## config.mk

```make
export PLATFORM = ihp-sg13g2
export DESIGN_NAME = pp_accumulator
export DESIGN_NICKNAME = d
export VERILOG_FILES = /design/src/rtl/pp_accumulator.sv
export SDC_FILE = /design/constraint.sdc
export NUM_CORES = 1
export LEC_CHECK = 0
export CORE_ASPECT_RATIO = 0.7
export CORE_UTILIZATION = 68
export DETAILED_ROUTE_END_ITERATION = 10
export DONT_BUFFER_PORTS = 1
export PLACE_DENSITY = 0.87
export SETUP_SLACK_MARGIN = 0.1
export SLEW_MARGIN = 5
export SYNTH_ARGS = -nofsm -noshare
export SYNTH_HDL_FRONTEND = slang
export SYNTH_SLANG_ARGS = --single-unit
```

## constraint.sdc

```tcl
create_clock -name clk -period 3.2 [get_ports clk]
set_input_delay 0.64 -clock clk [delete_from_list [all_inputs] [get_ports clk]]
set_output_delay 0.64 -clock clk [all_outputs]
set_load 0.01 [all_outputs]
```

## src/rtl/pp_accumulator.sv

```systemverilog
// Partial-product accumulator for the sequential 8x8 multiplier.
// Sums NUM_PP shifted partial products into a WIDTH-bit product, drives the
// index of the next expected partial product, pulses done for one cycle when
// the product is complete, and keeps a sticky carry-out flag per operation.
// Every output comes straight from a flop.
module pp_accumulator #(
    parameter int  WIDTH  = 16,
    parameter int  NUM_PP = 4,
    localparam int IDX_W  = (NUM_PP > 1) ? $clog2(NUM_PP) : 1
) (
    input  logic             clk,
    input  logic             reset_n,
    input  logic             start,
    input  logic             pp_valid,
    input  logic [WIDTH-1:0] pp_in,
    output logic [IDX_W-1:0] pp_idx,
    output logic             busy,
    output logic             done,
    output logic [WIDTH-1:0] product,
    output logic             overflow
);

    typedef enum logic [1:0] {
        ST_IDLE  = 2'd0,
        ST_ACCUM = 2'd1,
        ST_DONE  = 2'd2
    } state_t;

    localparam logic [IDX_W-1:0] LAST_IDX = IDX_W'(NUM_PP - 1);

    // Widened add: bit WIDTH of the result is the carry out of the accumulator.
    function automatic logic [WIDTH:0] add_carry(
        input logic [WIDTH-1:0] a,
        input logic [WIDTH-1:0] b
    );
        return {1'b0, a} + {1'b0, b};
    endfunction

    state_t           state_r;
    state_t           state_s;
    logic [WIDTH-1:0] acc_r;
    logic [WIDTH-1:0] acc_s;
    logic [WIDTH:0]   sum_s;
    logic [IDX_W-1:0] pp_idx_s;
    logic             busy_s;
    logic             done_s;
    logic [WIDTH-1:0] product_s;
    logic             overflow_s;

    // Next-state and next-output logic; outputs are computed one cycle ahead
    // so they can be registered and still line up with the state they reflect.
    always_comb begin
        state_s    = state_r;
        acc_s      = acc_r;
        pp_idx_s   = pp_idx;
        busy_s     = 1'b0;
        done_s     = 1'b0;
        product_s  = product;
        overflow_s = overflow;
        sum_s      = add_carry(acc_r, pp_in);

        case (state_r)
            ST_IDLE: begin
                // A beat arriving together with start is dropped on purpose.
                if (start) begin
                    state_s    = ST_ACCUM;
                    acc_s      = {WIDTH{1'b0}};
                    pp_idx_s   = {IDX_W{1'b0}};
                    overflow_s = 1'b0;
                    busy_s     = 1'b1;
                end else begin
                    state_s = ST_IDLE;
                end
            end

            ST_ACCUM: begin
                // start is ignored here: an operation always runs to completion.
                busy_s = 1'b1;
                if (pp_valid) begin
                    acc_s = sum_s[WIDTH-1:0];
                    if (sum_s[WIDTH]) begin
                        overflow_s = 1'b1;
                    end else begin
                        overflow_s = overflow;
                    end
                    if (pp_idx == LAST_IDX) begin
                        state_s   = ST_DONE;
                        product_s = sum_s[WIDTH-1:0];
                        pp_idx_s  = {IDX_W{1'b0}};
                        busy_s    = 1'b0;
                        done_s    = 1'b1;
                    end else begin
                        pp_idx_s = pp_idx + IDX_W'(1);
                    end
                end else begin
                    state_s = ST_ACCUM;
                end
            end

            ST_DONE: begin
                // start in the done cycle chains straight into the next operation;
                // product stays at the previous result until that one completes.
                if (start) begin
                    state_s    = ST_ACCUM;
                    acc_s      = {WIDTH{1'b0}};
                    pp_idx_s   = {IDX_W{1'b0}};
                    overflow_s = 1'b0;
                    busy_s     = 1'b1;
                end else begin
                    state_s = ST_IDLE;
                end
            end

            default: begin
                state_s    = ST_IDLE;
                acc_s      = {WIDTH{1'b0}};
                pp_idx_s   = {IDX_W{1'b0}};
                product_s  = {WIDTH{1'b0}};
                overflow_s = 1'b0;
            end
        endcase
    end

    // State, accumulator and output registers with synchronous active-low reset.
    always_ff @(posedge clk) begin
        if (!reset_n) begin
            state_r  <= ST_IDLE;
            acc_r    <= {WIDTH{1'b0}};
            pp_idx   <= {IDX_W{1'b0}};
            busy     <= 1'b0;
            done     <= 1'b0;
            product  <= {WIDTH{1'b0}};
            overflow <= 1'b0;
        end else begin
            state_r  <= state_s;
            acc_r    <= acc_s;
            pp_idx   <= pp_idx_s;
            busy     <= busy_s;
            done     <= done_s;
            product  <= product_s;
            overflow <= overflow_s;
        end
    end

endmodule
```

==> results of run 1 <==
worst max-delay path by stage:
stage                     startpoint                        to
after floorplan             pp_in[1]    acc_r[15]$_SDFFE_PN0P_
after global placement      pp_in[1]  product[13]$_SDFFE_PN0P_
after detailed placement    pp_in[1]  product[13]$_SDFFE_PN0P_
after CTS                   pp_in[1]  product[13]$_SDFFE_PN0P_
after global routing        pp_in[1]  product[13]$_SDFFE_PN0P_
final                       pp_in[1]  product[13]$_SDFFE_PN0P_
worst max-delay path: cells and delay by family:
kind	cells	cell delay, ns
XOR/XNOR	2	0.34
AO/OA/AOI/OAI	7	1.18
AND/OR/NAND/NOR	2	0.36
metal layers:
metal | wire length [µm] | share of wire, %
Metal2 | 4100 | 49
Metal3 | 3890 | 47
Metal4 | 324 | 3.9
Metal5 | 0 | 0
cell usage in the layout (no fill, tap or decap), drive strengths merged:
master  synthesis  routed
a22oi          13      13
nor4            2       2
or2             3       3
nor2           49      49
nor2b           6       6
nand3          13      13
nor3           11      11
tiehi           1      39
mux2            1       1
nand2          34      34
inv            14      15
nand4           3       3
a21o            7       7
nand3b          1       1
xnor2          22      22
a21oi          33      33
a221oi          6       6
dfrbpq         39      39
buf            13      23
nand2b          7       7
and2            4       4
xor2            8       8
o21ai          29      29
final cells by class:
class,count,area share [%]
clock buffer,9,2.65
multi-input combinational,252,49.1
tie,39,5.75
timing repair buffer,14,2.06
sequential,39,38.8
inverter,14,1.58
clock inverter,1,0.110
kinds of logic after synthesis:
family | Yosys count | share of synthesized area (%)
DFF | 39 | 42.2
AOI/OAI and AO/OA | 88 | 19.4
buffers and inverters | 27 | 4.36
xor gates and xnor gates | 30 | 9.61
and+or+nand+nor | 133 | 23.9
muxes | 1 | 0.400
other | 1 | 0.160
state kept, by name (all words and copies together) (netlist names):
register,flops
done,1
busy,1
product,16
pp_idx,2
overflow,1
acc_r,16
state_r,2
stage by stage:
step	area, µm²	instances	setup slack [ns]
after floorplan	4810	357	0.868
final	4930	368	0.780
after detailed placement	4790	358	0.582
after CTS	4930	368	0.812
after global routing	4930	368	0.536
after global placement	4790	358	0.679
where the power goes:
group	switching (mW)	total, mW	internal, mW
logic	0.0644	0.103	0.0383
clock network	0.107	0.211	0.104
registers	0.0110	0.684	0.673
total	0.183	0.998	0.815
==> results.json, run 1 <==
{
  "drc": 0,
  "reg2regPathDepth": 11,
  "io_buffers": 0,
  "yosys_most_used_dff": "dfrbpq_1",
  "ys_top_cells_by_count": "nor2_1 (49), dfrbpq_1 (39), nand2_1 (34), a21oi_1 (33), o21ai_1 (29)",
  "grt_pass1_wl_um": 13700,
  "ys_ff_latch": 39,
  "wl_um": 8310,
  "coreArea_um2": 6230,
  "nets": 389,
  "irDropWorstVdd_v": 0.00201,
  "hpwl_um": 6610,
  "drtPass1Iterations": 4,
  "antenna_found_initial": 0,
  "final_util_pct": 79.1,
  "ys_seq_area_share_pct": 42.2,
  "globalplace.congestion": 0.478,
  "yosysTopAreaCellShare_pct": 42.2,
  "die_h_um": 103,
  "syn_area_um2": 4530,
  "final_hold_viol_count": 0,
  "rows": 17,
  "drive_gt1_share_pct": 3.53,
  "required_ns": 3.30,
  "cp-end-kind": "register",
  "synth_cell_type_count": 29,
  "clockRootBuffer": "buf_4",
  "fin_worst_hold_slack_ns": 0.332,
  "hold_start": "product[14]$_SDFFE_PN0P_",
  "drv_slew": 0,
  "use_metal2_pct": 21.6,
  "grt_setup_unrepaired": "false",
  "hold_buffers": 0,
  "p_per_area_nw_per_um2": 203,
  "die_w_um": 133,
  "tritoncts": "built",
  "fmax_mhz": 413,
  "use_metal3_pct": 14.5,
  "metal4_usage_pct": 0,
  "finClkSkew_ns": 0.00550,
  "min_period_ns": 2.42,
  "top_usage_layer": "Metal2",
  "cpMostUsedCell": "o21ai_1",
  "cts_buffers": 9,
  "clk_path_buf_depth": 2,
  "yosysMostFrequentCell": "nor2_1",
  "regToRegSetupSlack_ns": 0.95,
  "r2r_start": "acc_r[1]$_SDFFE_PN0P_",
  "yosysTopAreaCell": "dfrbpq_1",
  "grt_max_degree": 11,
  "diodes": 0,
  "crit_arrival_ns": 2.52,
  "avgSynthCellArea_um2": 14.2,
  "fin_tns_setup_ns": 0,
  "clk_latency_ns": 0.23,
  "crit_chain": "a22oi_1 -> a221oi_1 -> nor4_2 -> o21ai_1 -> a221oi_1 -> o21ai_1 -> o21ai_1 -> xnor2_1 -> xnor2_1 -> a22oi_1 -> nor2_1",
  "postCtsSetupBuffers": 0,
  "critPathMaxFanout": 5,
  "dieArea_um2": 13700,
  "clkSinkCount": 39,
  "r2r_end": "product[13]$_SDFFE_PN0P_",
  "grt_pass1_vias": 2234,
  "syn_inst": 319,
  "p_leak_nw": 104,
  "ctsResizeCount": 0,
  "drv_fanout": 0,
  "multiInputGateArea_um2": 2420,
  "synth.yosys.warnings": 1,
  "regArea_um2": 1910,
  "path_clk_slew_ns": 0.04,
  "hold_depth": 2,
  "power_mw": 0.998,
  "hold_end": "product[14]$_SDFFE_PN0P_",
  "worstMarginPinSlew_ns": 0.360,
  "critPathLaunchType": "input pin",
  "first_iter_violations": 154,
  "cap_viol_max_count": 0,
  "fill_cells": 258,
  "wl_per_cell_um": 22.6,
  "run_status": "completed",
  "num_vias": 2261,
  "htreeDepth": 3,
  "setup_viol": 0,
  "hp-class": "reg2reg",
  "start_util_pct": 72.7,
  "grt_util_all_layers_pct": 8.82,
  "well_tap_count": 0,
  "pin_count": 41,
  "synth.area.top_cells": "dfrbpq_1 (42%), nor2_1 (7.8%), xnor2_1 (7.0%)",
  "via_per_inst": 6.14,
  "crit_type": "in2reg",
  "ant_nets": 0,
  "max_slew_margin_pct": 85.6,
  "syn_to_final_growth_pct": 8.69,
  "cpPeakStageDelay_ns": 0.35,
  "finalCritPeriodShare_pct": 75.6,
  "cpMaxStageDelayCell": "a221oi_1",
  "grt_overflow": 0
}
(Power assumes the default switching activity.)
==> run 2, diff against run 1 <==
--- a/config.mk
+++ b/config.mk
@@ -6,10 +6,10 @@
 export NUM_CORES = 1
 export LEC_CHECK = 0
 export CORE_ASPECT_RATIO = 0.7
-export CORE_UTILIZATION = 68
+export CORE_UTILIZATION = 63
 export DETAILED_ROUTE_END_ITERATION = 10
 export DONT_BUFFER_PORTS = 1
-export PLACE_DENSITY = 0.87
+export PLACE_DENSITY = 0.82
 export SETUP_SLACK_MARGIN = 0.1
 export SLEW_MARGIN = 5
 export SYNTH_ARGS = -nofsm -noshare
==> constraint.sdc (replaced) <==
create_clock -name clk -period 2.25 [get_ports clk]
set_input_delay 0.45 -clock clk [delete_from_list [all_inputs] [get_ports clk]]
set_output_delay 0.45 -clock clk [all_outputs]
set_load 0.01 [all_outputs]
==> run 2 against run 1 <==
Non-clock buffer count increased by 5. Hold slack got worse by 0.016 ns. Wire length down 0.18%. Die area increased by 5.5%. Sequential cell count stayed put. Setup slack got worse by 0.52 ns. Cell count grew 1.4%.
==> results.json, run 2 (synthesis results as in run 1) <==
{
  "run_status": "completed",
  "num_vias": 2235,
  "required_ns": 2.35,
  "hp-class": "in2reg",
  "path_clk_slew_ns": 0.04,
  "setup_viol": 0,
  "io_buffers": 0,
  "hpwl_um": 6560,
  "cap_viol_max_count": 0,
  "ctsResizeCount": 0,
  "multiInputGateArea_um2": 2420,
  "layout_common_cells": "nor2_1 (49), dfrbpq_1 (39), tiehi (39)",
  "grt_overflow": 0,
  "ant_nets": 0,
  "reg2regPathDepth": 12,
  "wl_per_cell_um": 22.2,
  "syn_to_final_growth_pct": 9.49,
  "r2r_end": "product[15]$_SDFFE_PN0P_",
  "drive_gt1_share_pct": 3.49,
  "die_h_um": 106,
  "final_common_cell": "nor2_1",
  "p_per_area_nw_per_um2": 286,
  "r2r_start": "acc_r[1]$_SDFFE_PN0P_",
  "via_per_inst": 5.99,
  "drv_slew": 0,
  "clockRootBuffer": "buf_4",
  "hold_start": "reset_n",
  "finalCritPeriodShare_pct": 88.4,
  "top_regs": "acc_r (16), product (16)",
  "drtPass1Iterations": 4,
  "hold_depth": 1,
  "drv_fanout": 0,
  "dpl_cell_area_um2": 4800,
  "crit_type": "reg2reg",
  "cp-end-kind": "register",
  "wl_um": 8290,
  "die_w_um": 136,
  "grt_max_degree": 11,
  "dp.cells": 360,
  "coreArea_um2": 6860,
  "min_period_ns": 1.99,
  "p_switching_mw": 0.260,
  "start_util_pct": 66.1,
  "drc": 0,
  "power.internal_mw": 1.16,
  "well_tap_count": 0,
  "diodes": 0,
  "fmax_mhz": 503,
  "grt_pass1_wl_um": 13300,
  "tritoncts": "built",
  "critPathLaunchType": "register",
  "instances_no_fill": 373,
  "regToRegSetupSlack_ns": 0.26,
  "pwr-share-seq_pct": 68.4,
  "grt_util_all_layers_pct": 8.32,
  "fill_cells": 356,
  "swShare_pct": 18.3,
  "design_area_um2": 4960,
  "final_util_pct": 72.4,
  "max_slew_margin_pct": 87.0,
  "nets": 394,
  "regArea_um2": 1910,
  "globalplace.congestion": 0.479,
  "hold_end": "product[6]$_SDFFE_PN0P_",
  "clkSinkCount": 39,
  "worstMarginPinSlew_ns": 0.326,
  "cts_buffers": 9,
  "comb_power_share_pct": 10.2,
  "dieArea_um2": 14500,
  "htreeDepth": 3,
  "grt_pass1_vias": 2180,
  "hold_buffers": 0,
  "clockPowerShare_pct": 21.3,
  "irDropWorstVdd_v": 0.00337,
  "finClkSkew_ns": 0.00759,
  "rows": 18,
  "fin_tns_setup_ns": 0,
  "first_iter_violations": 151,
  "p_leak_nw": 134,
  "crit_arrival_ns": 2.09,
  "clk_path_buf_depth": 2,
  "clk_latency_ns": 0.23,
  "critPathMaxFanout": 5,
  "grt_setup_unrepaired": "false",
  "power_mw": 1.42,
  "pin_count": 41,
  "antenna_found_initial": 0,
  "final_hold_viol_count": 0
}
[run 2: cell count changes in the layout (fill, tap and decap cells not counted), sizes merged]
cell | before | now
buf | 23 | 28
[run 2: worst max path at each step]
| stage | startpoint | to | slack [ns] | cells after the start |
|---|---|---|---|---|
| final | acc_r[1]$_SDFFE_PN0P_ | product[15]$_SDFFE_PN0P_ | 0.26 | 12 |
| after global routing | acc_r[1]$_SDFFE_PN0P_ | acc_r[15]$_SDFFE_PN0P_ | 0.11 | 11 |
| after CTS | acc_r[1]$_SDFFE_PN0P_ | product[15]$_SDFFE_PN0P_ | 0.27 | 12 |
| after detailed placement | pp_in[1] | product[15]$_SDFFE_PN0P_ | 0.07 | 12 |
| after global placement | pp_in[1] | product[15]$_SDFFE_PN0P_ | 0.12 | 12 |
| after floorplan | pp_in[1] | acc_r[15]$_SDFFE_PN0P_ | 0.11 | 11 |
[run 2: metal layers]
| layer | global-route usage (%) | wire length [µm] |
|---|---|---|
| Metal2 | 20.8 | 4260 |
| Metal3 | 13.1 | 3750 |
| Metal4 | 0.264 | 284 |
| Metal5 | 0 | 0 |
[run 2: critical path, stage by stage (launching register included)]
cell	delay [ns]
dfrbpq_1	0.22
a22oi_1	0.17
a221oi_1	0.09
nor4_2	0.24
buf_1	0.14
a21oi_1	0.10
nand2_1	0.09
o21ai_1	0.11
o21ai_1	0.18
a21o_1	0.12
nand4_1	0.16
xnor2_1	0.15
o21ai_1	0.09
[run 2: power groups by stage]
stage          sequential, mW  combinational [mW]  clock, mW
4_1_cts                 0.972               0.142      0.311
3_5_place_dp            0.984               0.141          0
6_report                0.972               0.145      0.303
3_3_place_gp            0.983               0.139          0
5_1_grt                 0.973               0.164      0.337
2_1_floorplan           0.979               0.119          0
[run 2: repair_timing]
item | CTS | global route
setup buffers | 0 | 3
endpoints found under the hold margin | 0 | 0
endpoints found under the setup margin | 0 | 6
[run 2: final cells by class]
| class | instances | area share [%] |
|---|---|---|
| clock buffers | 9 | 2.63 |
| tie cells | 39 | 5.70 |
| clock inverters | 1 | 0.110 |
| repair buffers | 19 | 2.78 |
| flip-flops and latches | 39 | 38.5 |
| multi-input cells | 252 | 48.7 |
| inverters | 14 | 1.57 |
[run 2: stage by stage]
step                      hold WS [ns]  setup slack (ns)
after global routing             0.285             0.107
after global placement           0.316             0.120
after CTS                        0.307             0.271
after floorplan                  0.290             0.108
after detailed placement         0.319            0.0738
final                            0.316             0.261
==> run 3, diff against run 2 <==
--- a/config.mk
+++ b/config.mk
@@ -5,11 +5,12 @@
 export SDC_FILE = /design/constraint.sdc
 export NUM_CORES = 1
 export LEC_CHECK = 0
+export ABC_AREA = 1
 export CORE_ASPECT_RATIO = 0.7
-export CORE_UTILIZATION = 63
+export CORE_UTILIZATION = 62
 export DETAILED_ROUTE_END_ITERATION = 10
 export DONT_BUFFER_PORTS = 1
-export PLACE_DENSITY = 0.82
+export PLACE_DENSITY = 0.81
 export SETUP_SLACK_MARGIN = 0.1
 export SLEW_MARGIN = 5
 export SYNTH_ARGS = -nofsm -noshare
==> run 3 against run 2 <==
Highest routed layer unchanged. Sequential share of layout area up 3.9 points. Cell count down 7.0%. Clock-buffer cell count unchanged. Largest power group unchanged. Maximum frequency is 8.8% higher.
==> results.json, run 3 <==
{
  "run_status": "completed",
  "ctsResizeCount": 0,
  "cpMaxStageDelayCell": "dfrbpq_1",
  "yosysTopAreaCell": "dfrbpq_1",
  "grt_pass1_vias": 1981,
  "p_leak_nw": 126,
  "syn_area_um2": 4080,
  "diodes": 0,
  "layout_common_cells": "a21oi_1 (51), o21ai_1 (44), dfrbpq_1 (39), tiehi (39), inv_1 (34)",
  "final_hold_viol_count": 0,
  "grt_overflow": 0,
  "clkSinkCount": 39,
  "yosys_most_used_dff": "dfrbpq_1",
  "clockRootBuffer": "buf_4",
  "hold_buffers": 0,
  "coreArea_um2": 6200,
  "htreeDepth": 3,
  "finalCritPeriodShare_pct": 81.2,
  "rows": 17,
  "fill_cells": 293,
  "drtPass1Iterations": 4,
  "dieArea_um2": 13600,
  "via_per_inst": 5.70,
  "drc": 0,
  "required_ns": 2.35,
  "ys_seq_area_share_pct": 46.8,
  "min_period_ns": 1.83,
  "path_clk_slew_ns": 0.04,
  "antenna_found_initial": 0,
  "instances_no_fill": 347,
  "well_tap_count": 0,
  "cpMostUsedCell": "inv_1",
  "fmax_mhz": 547,
  "setup_viol": 0,
  "final_common_cell": "a21oi_1",
  "max_slew_margin_pct": 78.7,
  "cp-end-kind": "register",
  "clk_latency_ns": 0.22,
  "syn_inst": 298,
  "synth_cell_type_count": 21,
  "ys_top_cells_by_count": "a21oi_1 (51), o21ai_1 (44), dfrbpq_1 (39), inv_1 (33)",
  "io_buffers": 0,
  "die_h_um": 103,
  "grt_util_all_layers_pct": 7.51,
  "fin_tns_setup_ns": 0,
  "hp-class": "in2reg",
  "dp.cells": 337,
  "avgSynthCellArea_um2": 13.7,
  "hpwl_um": 5340,
  "cpLargestDelayFamily": "buffers and inverters",
  "p_per_area_nw_per_um2": 353,
  "synth.area.top_cells": "dfrbpq_1 (47%), a21oi_1 (11%), o21ai_1 (9.8%)",
  "irDropWorstVdd_v": 0.00316,
  "cts_buffers": 9,
  "grt_setup_unrepaired": "false",
  "cpPeakStageDelay_ns": 0.20,
  "drv_slew": 0,
  "yosysTopAreaCellShare_pct": 46.8,
  "postCtsSetupBuffers": 0,
  "ys_ff_latch": 39,
  "globalplace.congestion": 0.455,
  "drive_gt1_share_pct": 10.7,
  "num_vias": 1979,
  "grt_pass1_wl_um": 11400,
  "pin_count": 41,
  "start_util_pct": 65.8,
  "drv_fanout": 0,
  "crit_chain": "inv_1 -> nor2_2 -> inv_1 -> buf_1 -> nor2_1 -> inv_1 -> o21ai_1 -> inv_1 -> buf_1 -> buf_1 -> o21ai_1 -> a21oi_1",
  "synth.yosys.warnings": 1,
  "crit_type": "reg2reg",
  "clk_path_buf_depth": 2,
  "first_iter_violations": 95,
  "tritoncts": "built",
  "critPathLaunchType": "register",
  "wl_um": 6750,
  "syn_to_final_growth_pct": 10.3,
  "grt_max_degree": 37,
  "yosysMostFrequentCell": "a21oi_1",
  "path_buf_inv": 7,
  "cap_viol_max_count": 0,
  "top_regs": "acc_r (16), product (16)",
  "worstMarginPinSlew_ns": 0.533,
  "crit_arrival_ns": 1.93,
  "finClkSkew_ns": 0.00503,
  "critPathMaxFanout": 8,
  "ant_nets": 0,
  "nets": 368,
  "die_w_um": 132,
  "wl_per_cell_um": 19.5
}
-- run 3: cell count changes after synthesis, sizes merged, moves of 13 or more --
cell / before / now
o21ai: 29 / 44
inv: 14 / 33
a21oi: 33 / 52
a22oi: 13 / 0
xnor2: 22 / 0
nand2: 34 / 53
nor2: 49 / 31
-- run 3: final timing paths --
check                     startpoint                       end  slack (ns)  cells after the start
max          state_r[0]$_SDFFE_PN0P_    acc_r[14]$_SDFFE_PN0P_        0.42                     12
min                          reset_n  product[11]$_SDFFE_PN0P_        0.31                      2
max reg2reg  state_r[0]$_SDFFE_PN0P_    acc_r[14]$_SDFFE_PN0P_        0.42                     12
min reg2reg    acc_r[7]$_SDFFE_PN0P_     acc_r[7]$_SDFFE_PN0P_        0.34                      2
-- run 3: cells by family (layout without fill, tap and decap cells) --
logic type	Yosys count	count (layout)	share of synthesized area, %
and+or+nand+nor	116	116	24.5
AOI/OAI and AO/OA	96	96	21.5
buffers and inverters	44	55	6.36
DFF	39	39	46.8
xor gates and xnor gates	2	2	0.711
other	1	39	0.178
-- run 3: layout make-up --
| class | count | area [µm²] | share of cell area (%) |
|---|---|---|---|
| Sequential cell | 39 | 1910 | 42.4 |
| Tie cell | 39 | 283 | 6.29 |
| Timing Repair Buffer | 12 | 88.9 | 1.97 |
| Clock inverter | 1 | 5.44 | 0.121 |
| Multi-Input combinational cell | 214 | 1910 | 42.3 |
| Clock buffer | 9 | 131 | 2.90 |
| Inverter | 33 | 180 | 3.99 |
-- run 3: where the power goes --
part	total [mW]	internal, mW	switching [mW]
registers	1.06	1.03	0.0388
logic	0.231	0.0785	0.153
clock network	0.292	0.148	0.144
-- run 3: stage by stage --
step / total power [mW] / cell area [µm²] / util (%) / hold slack, ns / setup slack (ns)
2_1_floorplan: 1.26 / 4360 / - / 0.286 / 0.458
3_3_place_gp: 1.30 / 4370 / 70.4 / 0.307 / 0.340
3_5_place_dp: 1.31 / 4370 / 70.4 / 0.326 / 0.292
4_1_cts: 1.60 / 4500 / 72.6 / 0.310 / 0.415
5_1_grt: 1.67 / 4500 / 72.6 / 0.299 / 0.173
6_report: 1.59 / 4500 / 72.6 / 0.313 / 0.422
-- run 3: per-layer routing --
metal	wire [µm]	up-vias	GRT usage [%]
Metal1	-	1081	-
Metal2	3360	858	17.7
Metal3	3230	40	12.7
Metal4	170	0	0.279
Metal5	0	-	0
